## config.mk

```make
export PLATFORM = ihp-sg13g2
export DESIGN_NAME = cache_bank_mp_flat
export DESIGN_NICKNAME = d
export VERILOG_FILES = /design/src/rtl/cache_bank_mp_if.sv /design/src/rtl/cache_bank_mp.sv /design/src/flat_wrapper.sv
export SDC_FILE = /design/constraint.sdc
export NUM_CORES = 2
export LEC_CHECK = 0
export BUFFER_PORTS_ARGS = -buffer_cell sg13g2_buf_1
export CORE_AREA = 18 18 701 704
export DETAILED_ROUTE_END_ITERATION = 10
export DIE_AREA = 0 0 719 722
export GPL_TIMING_DRIVEN = 1
export PLACE_DENSITY = 0.79
export SYNTH_ARGS = -nofsm -noshare
export SYNTH_HDL_FRONTEND = slang
export SYNTH_SLANG_ARGS = --single-unit
```

## constraint.sdc

```tcl
create_clock -name clk -period 1.6 [get_ports clk]
set_input_delay 0.16 -clock clk [delete_from_list [all_inputs] [get_ports clk]]
set_output_delay 0.16 -clock clk [all_outputs]
set_load 0.1 [all_outputs]
```

## src/rtl/cache_bank_mp_if.sv

```systemverilog
// Bus bundle for the multi-read-port cache data bank: one write port,
// NUM_RD packed read ports, the flush request and the busy indication.
interface cache_bank_mp_if #(
    parameter int DATA_WIDTH = 32,
    parameter int ADDR_WIDTH = 6,
    parameter int NUM_RD     = 4
);
    logic                         wr_en;
    logic [ADDR_WIDTH-1:0]        wr_addr;
    logic [DATA_WIDTH-1:0]        wr_data;
    logic [NUM_RD-1:0]            rd_en;
    logic [NUM_RD*ADDR_WIDTH-1:0] rd_addr;
    logic [NUM_RD*DATA_WIDTH-1:0] rd_data;
    logic [NUM_RD-1:0]            rd_valid;
    logic [NUM_RD-1:0]            rd_hit;
    logic                         flush_req;
    logic                         busy;

    // Requester side: cache controller and lookup units.
    modport master (
        output wr_en, wr_addr, wr_data, rd_en, rd_addr, flush_req,
        input  rd_data, rd_valid, rd_hit, busy
    );

    // Bank side.
    modport slave (
        input  wr_en, wr_addr, wr_data, rd_en, rd_addr, flush_req,
        output rd_data, rd_valid, rd_hit, busy
    );
endinterface

```

## src/rtl/cache_bank_mp.sv

```systemverilog
// Multi-read-port cache data bank. The data array has no reset; a sweep
// engine zeroes one line per cycle after reset or flush while busy is high.
// Each read port has a 1-cycle registered read with write-first bypass.
module cache_bank_mp #(
    parameter int DATA_WIDTH = 32,
    parameter int ADDR_WIDTH = 6,
    parameter int NUM_RD     = 4
) (
    input  logic          clk,
    input  logic          reset,
    cache_bank_mp_if.slave bus
);
    localparam int DEPTH = 1 << ADDR_WIDTH;
    localparam logic [ADDR_WIDTH:0] LAST_LINE = (ADDR_WIDTH + 1)'(DEPTH - 1);

    typedef enum logic {INIT, IDLE} stateType;

    stateType              state;
    logic [ADDR_WIDTH:0]   cnt;
    logic [DEPTH-1:0]      validBits;
    logic                  flushDelay;
    logic                  busyReg;

    logic [DATA_WIDTH-1:0] mem [DEPTH];

    logic                  isIdle;
    logic                  wrAccept;
    logic                  memWe;
    logic [ADDR_WIDTH-1:0] memAddr;
    logic [DATA_WIDTH-1:0] memData;

    assign isIdle   = (state == IDLE);
    assign wrAccept = isIdle && bus.wr_en && !bus.flush_req;
    assign bus.busy = busyReg;

    // Single array write port: sweep zeroes during INIT, otherwise accepted writes.
    always_comb begin
        memWe   = 1'b0;
        memAddr = bus.wr_addr;
        memData = bus.wr_data;
        if (!isIdle) begin
            memWe   = !reset;
            memAddr = cnt[ADDR_WIDTH-1:0];
            memData = '0;
        end else if (wrAccept) begin
            memWe = 1'b1;
        end
    end

    // Control FSM: sweep counter, valid bits and busy.
    // A flush spends one extra cycle before counting so its sweep is DEPTH+1
    // cycles long; the flush edge itself still serves reads from old contents.
    always_ff @(posedge clk) begin
        if (reset) begin
            state      <= INIT;
            cnt        <= '0;
            validBits  <= '0;
            busyReg    <= 1'b1;
            flushDelay <= 1'b0;
        end else begin
            case (state)
                INIT: begin
                    if (flushDelay) begin
                        flushDelay <= 1'b0;
                    end else begin
                        cnt <= cnt + 1'b1;
                        if (cnt == LAST_LINE) begin
                            state   <= IDLE;
                            busyReg <= 1'b0;
                        end
                    end
                end
                IDLE: begin
                    if (bus.flush_req) begin
                        state      <= INIT;
                        cnt        <= '0;
                        validBits  <= '0;
                        busyReg    <= 1'b1;
                        flushDelay <= 1'b1;
                    end else if (bus.wr_en) begin
                        validBits[bus.wr_addr] <= 1'b1;
                    end
                end
                default: state <= INIT;
            endcase
        end
    end

    // Data array write, no reset so it can map to SRAM.
    always_ff @(posedge clk) begin
        if (memWe) begin
            mem[memAddr] <= memData;
        end
    end

    genvar gi;
    generate
        for (gi = 0; gi < NUM_RD; gi++) begin : gRead
            logic [ADDR_WIDTH-1:0] addr;
            logic                  bypass;
            logic [DATA_WIDTH-1:0] dataReg;
            logic                  validReg;
            logic                  hitReg;

            assign addr   = bus.rd_addr[gi*ADDR_WIDTH +: ADDR_WIDTH];
            assign bypass = wrAccept && (bus.wr_addr == addr);

            // Registered read with write-first forwarding; data/hit hold when idle.
            always_ff @(posedge clk) begin
                if (reset) begin
                    dataReg  <= '0;
                    validReg <= 1'b0;
                    hitReg   <= 1'b0;
                end else if (isIdle && bus.rd_en[gi]) begin
                    validReg <= 1'b1;
                    if (bypass) begin
                        dataReg <= bus.wr_data;
                        hitReg  <= 1'b1;
                    end else begin
                        dataReg <= mem[addr];
                        hitReg  <= validBits[addr];
                    end
                end else begin
                    validReg <= 1'b0;
                end
            end

            assign bus.rd_data[gi*DATA_WIDTH +: DATA_WIDTH] = dataReg;
            assign bus.rd_valid[gi] = validReg;
            assign bus.rd_hit[gi]   = hitReg;
        end
    endgenerate
endmodule
```

## src/flat_wrapper.sv

```systemverilog
// flat-port wrapper written by rule: the top's interface ports become plain ports
module cache_bank_mp_flat 
#(
    parameter int DATA_WIDTH = 32,
    parameter int ADDR_WIDTH = 6,
    parameter int NUM_RD     = 4
)
  (clk, reset, bus_wr_en, bus_wr_addr, bus_wr_data, bus_rd_en, bus_rd_addr, bus_flush_req, bus_rd_data, bus_rd_valid, bus_rd_hit, bus_busy);
  cache_bank_mp_if #(.DATA_WIDTH(DATA_WIDTH), .ADDR_WIDTH(ADDR_WIDTH), .NUM_RD(NUM_RD)) bus_i ();
  input  logic clk;
  input  logic reset;
  input wire logic [$bits(bus_i.wr_en)-1:0] bus_wr_en;
  input wire logic [$bits(bus_i.wr_addr)-1:0] bus_wr_addr;
  input wire logic [$bits(bus_i.wr_data)-1:0] bus_wr_data;
  input wire logic [$bits(bus_i.rd_en)-1:0] bus_rd_en;
  input wire logic [$bits(bus_i.rd_addr)-1:0] bus_rd_addr;
  input wire logic [$bits(bus_i.flush_req)-1:0] bus_flush_req;
  output wire logic [$bits(bus_i.rd_data)-1:0] bus_rd_data;
  output wire logic [$bits(bus_i.rd_valid)-1:0] bus_rd_valid;
  output wire logic [$bits(bus_i.rd_hit)-1:0] bus_rd_hit;
  output wire logic [$bits(bus_i.busy)-1:0] bus_busy;
  assign bus_i.wr_en = bus_wr_en;
  assign bus_i.wr_addr = bus_wr_addr;
  assign bus_i.wr_data = bus_wr_data;
  assign bus_i.rd_en = bus_rd_en;
  assign bus_i.rd_addr = bus_rd_addr;
  assign bus_i.flush_req = bus_flush_req;
  assign bus_rd_data = bus_i.rd_data;
  assign bus_rd_valid = bus_i.rd_valid;
  assign bus_rd_hit = bus_i.rd_hit;
  assign bus_busy = bus_i.busy;
  cache_bank_mp #(.DATA_WIDTH(DATA_WIDTH), .ADDR_WIDTH(ADDR_WIDTH), .NUM_RD(NUM_RD)) u_core (.clk(clk), .reset(reset), .bus(bus_i));
endmodule
```

==> metrics.log <==
INFO  metric cts_sinks = 2258
INFO  metric routed_wire_length_per_instance = 67.9 um
INFO  metric seqCellArea = 0.111 sq mm
INFO  metric worst_r2r_endpoint = u_core.gRead[2].dataReg[5]
INFO  metric timing.slew.headroom = 75.4%
INFO  metric row_count = 181
INFO  metric hp-start = bus_wr_data[31]
INFO  metric via_count_of_the_first_global_routing_pass = 148000
INFO  metric critical_path.reg2reg.startpoint = u_core.isIdle
INFO  metric syn_area_per_cell = 19.6 sq um
INFO  metric synth_area = 0.297 sq mm
INFO  metric hold_path_depth = 4
INFO  metric timing.critical_path.buf_inv = 3
INFO  metric required_arrival_time_at_the_worst_endpoint = 1.91 ns
INFO  metric worstMarginPinSlew = 0.617 ns
INFO  metric area_growth_syn_to_layout = 20.3%
INFO  metric worstPathArrival = 2.67 ns
INFO  metric grt_remaining_overflow = 0
INFO  metric leakage = 10700 nW
INFO  metric avgViaCountPerCell = 9.57
INFO  metric final.fill_count = 14200
INFO  metric fmaxAchievable = 0.423 GHz
INFO  metric final-setup-viol-count = 2223
INFO  metric ant_nets = 0
INFO  metric dr_wl_metal3 = 451 mm
INFO  metric grt_setup_unrepaired = yes
INFO  metric critical_path.endpoint_type = register
INFO  metric totalNegativeSetupSlack = -672.71 ns
INFO  metric floorplan.core_area = 0.467 sq mm
INFO  metric top_level_ports = 207
INFO  metric nWellTaps = 0
INFO  metric final.setup_skew = 0.0254 ns
INFO  metric ir_drop = 43300 uV
INFO  metric synth-seq-area-share = 37.3%
INFO  metric path_max_fanout = 7
INFO  metric gp_congestion = 0.684
INFO  metric drcViolationCount = 0
INFO  metric multi_input_gate_area = 0.146 sq mm
INFO  metric reg2reg_setup_slack = -0.76 ns
INFO  metric pwr_density_cell = 420 mW/mm^2
INFO  metric fp.dieW = 719 um
INFO  metric routed-via-count = 174000
INFO  metric synth_cell_type_count = 43
INFO  metric netlist_instances = 15100
INFO  metric worst_hold_path_type = primary input to register
INFO  metric drive_gt1_share = 17.9%
INFO  metric cts_tree = built
INFO  metric cts_root_buffer = sg13g2_buf_16
INFO  metric cts_clk_pin_slew_worst_paths = 0.03 ns
INFO  metric post-route-min-period = 2.36 ns
INFO  metric initial_utilization = 63.6%
INFO  metric cp-start-kind = register
INFO  metric grt_pass1_wl = 1530 mm
INFO  metric hpwlAfterDp = 785 mm
INFO  metric final_core_density = 76.5%
INFO  metric design.die.area = 0.519 sq mm
INFO  metric dr.max_layer_used = Metal5
INFO  metric worst_path_most_repeated_cell = sg13g2_buf_8
INFO  metric final_critical_path_setup_slack = -0.762 ns
INFO  metric initial_antenna_violation_count = 4
INFO  metric nets = 18200
INFO  metric grt_usage = 27.0%
INFO  metric cpLargestDelayFamily = compound AO/OA/AOI/OAI gates
INFO  metric report.final.slew_viol_count = 0
INFO  metric clock_latency_at_the_later_pin_of_the_worst_skew_pair = 0.51 ns
INFO  metric min_delay_worst_endpoint = u_core.gRead[1].dataReg[31]
INFO  metric crit_type = register to register
INFO  metric maximum_number_of_pins_on_one_net_before_global_route_repair = 17
INFO  metric critical-path-max-stage-delay = 0.47 ns
INFO  metric violations = max-fanout violations, negative setup slack
INFO  metric port_buffers = 206
INFO  metric cts_buffers = 364
INFO  metric fanout_violations = 2
INFO  metric drv.max_cap_violation_count = 0
INFO  metric wirelength_metal2 = 405 mm
INFO  metric drt_first_iter_violations = 31800
INFO  metric ys_seq_elements = 2258
INFO  metric cts_buffer_depth = 4
INFO  metric cts_htree_levels = 6
INFO  metric routed_wire_length_on_metal4 = 318 mm
INFO  metric critPathSlowestCell = sg13g2_o21ai_1
INFO  metric yosys_warnings = 1
INFO  metric run_status = finished, violations left
INFO  metric floorplan.die.height = 722 um
INFO  metric layout_worst_path_cycle_share = 148%
INFO  metric routed_wl = 1230 mm
INFO  metric finalHoldViolations = 0
INFO  metric drt_pass1_iterations = 10
INFO  metric reg2regPathDepth = 9
INFO  metric timing.critical_path.cells = buf_8 > mux2_2 > buf_2 > xnor2_1 > nand4_1 > or2_2 > buf_8 > o21ai_1 > a221oi_1
## synthesized netlist by cell type, drive strengths merged
cell / instances / area, sq um
nor4: 96 / 1060
tiehi: 1 / 7.26
a221oi: 56 / 813
nand2b: 127 / 1150
or3: 5 / 63.5
mux4: 2229 / 84900
xnor2: 27 / 392
o21ai: 2336 / 21200
a21o: 17 / 216
nor2b: 98 / 900
a22oi: 686 / 7440
nand3: 52 / 472
buf: 3796 / 40600
mux2: 61 / 1110
and4: 1 / 14.5
nand2: 2253 / 16600
nand3b: 8 / 102
and2: 86 / 780
or2: 72 / 653
a21oi: 519 / 4770
and3: 11 / 140
inv: 24 / 147
nand4: 14 / 152
nor3: 55 / 557
or4: 13 / 189
dlygate4sd1: 1 / 14.5
dfrbpq: 2258 / 111000
xor2: 2 / 29.0
dlygate4sd2: 1 / 14.5
nor2: 234 / 1720
## final cells by class
type                       instances  share of cell area, %
clock buffer                     402                   5.10
multi-input combinational       9058                   40.9
clock inverter                     1                0.00152
inverter                          24                 0.0488
antenna                            6                0.00914
sequential                      2258                   31.0
timing repair buffer            4181                   18.4
tie                             2258                   4.59
## per-stage QoR
step	hold WS [ns]	cells	total power [mW]	setup WS, ns	instance area (sq um)
after detailed placement	0.312	17500	91.4	-0.975	331000
after global routing	-0.0314	18200	150	-0.674	357000
after CTS	0.00552	18100	146	-0.338	354000
after global placement	0.293	17500	91.3	-0.914	331000
final	0.225	18200	150	-0.762	357000
after floorplan	0.293	17400	86.8	0.192	313000
## power breakdown
group | internal [mW] | switching, mW
logic | 8.64 | 7.29
clock network | 36.6 | 21.0
registers | 76.4 | 0.00379
total | 122 | 28.3
## tightest hold or removal path: cells and delay by family
family | cells | cell delay, ns
compound gates | 2 | 0.16
buf+inv | 2 | 0.38
## routing by layer
metal   vias up  GRT usage (%)
Metal4     4308           14.3
Metal2    79800           54.8
Metal1    62100              -
Metal3    27800           37.9
Metal5        -           3.26
## cells by family after synthesis
logic type,count (synthesis),share of synthesized area (%)
and+or+nand+nor,3125,8.27
other,1,0.00244
AOI/OAI and AO/OA,3614,11.6
xor gates and xnor gates,29,0.142
muxes,2290,29.0
buffers and inverters,3822,13.7
DFF,2258,37.3
## cells in the final DEF (no fill, tap or decap), types with 6 or more instances in the layout
cell	instances
sg13g2_o21ai_1	2336
sg13g2_tiehi	2258
sg13g2_dfrbpq_1	2257
sg13g2_mux4_1	2229
sg13g2_nand2_1	2114
sg13g2_buf_1	1549
sg13g2_buf_8	996
sg13g2_buf_16	752
sg13g2_a22oi_1	686
sg13g2_buf_2	668
sg13g2_buf_4	581
sg13g2_a21oi_1	478
sg13g2_nor2_1	209
sg13g2_nand2_2	139
sg13g2_nand2b_1	127
sg13g2_nor2b_1	94
sg13g2_nor4_1	87
sg13g2_and2_1	85
sg13g2_or2_1	68
sg13g2_mux2_1	56
sg13g2_a221oi_1	56
sg13g2_nand3_1	52
sg13g2_a21oi_2	41
sg13g2_nor3_1	40
sg13g2_dlygate4sd3_1	37
sg13g2_xnor2_1	27
sg13g2_nor2_2	25
sg13g2_inv_1	17
sg13g2_nor3_2	15
sg13g2_nand4_1	14
sg13g2_a21o_1	14
sg13g2_or4_1	12
sg13g2_and3_1	10
sg13g2_nor4_2	9
sg13g2_nand3b_1	8
sg13g2_antennanp	6
## flip-flops by register name, indices dropped and copies added, names as in the netlist
| register | count |
|---|---|
| u_core.mem | 2048 |
| u_core.gRead.dataReg | 128 |
| u_core.validBits | 64 |
| u_core.cnt | 7 |
| u_core.gRead.hitReg | 4 |
| u_core.gRead.validReg | 4 |
| u_core.bus.busy | 1 |
| u_core.flushDelay | 1 |
| u_core.isIdle | 1 |
## worst max path at each step
| stage | cells past startpoint | startpoint | endpoint |
|---|---|---|---|
| after CTS | 10 | u_core.isIdle | u_core.gRead[2].dataReg[5] |
| after detailed placement | 16 | bus_rd_addr[18] | u_core.gRead[3].dataReg[18] |
| after global placement | 13 | bus_rd_addr[2] | u_core.gRead[0].dataReg[27] |
| after global routing | 11 | u_core.isIdle | u_core.gRead[2].dataReg[5] |
| after floorplan | 9 | bus_rd_addr[14] | u_core.gRead[2].dataReg[8] |
| final | 9 | u_core.isIdle | u_core.gRead[2].dataReg[5] |
## repair_timing
action                                  4_1_cts  5_1_grt
hold buffers                                 33        4
pin swaps                                    97      123
endpoints found under the hold margin       152        5
gates resized for setup                     337      344
endpoints found under the setup margin     2186     2222
setup buffers                               121      109
No activity file was read; power rests on OpenSTA's default activity.
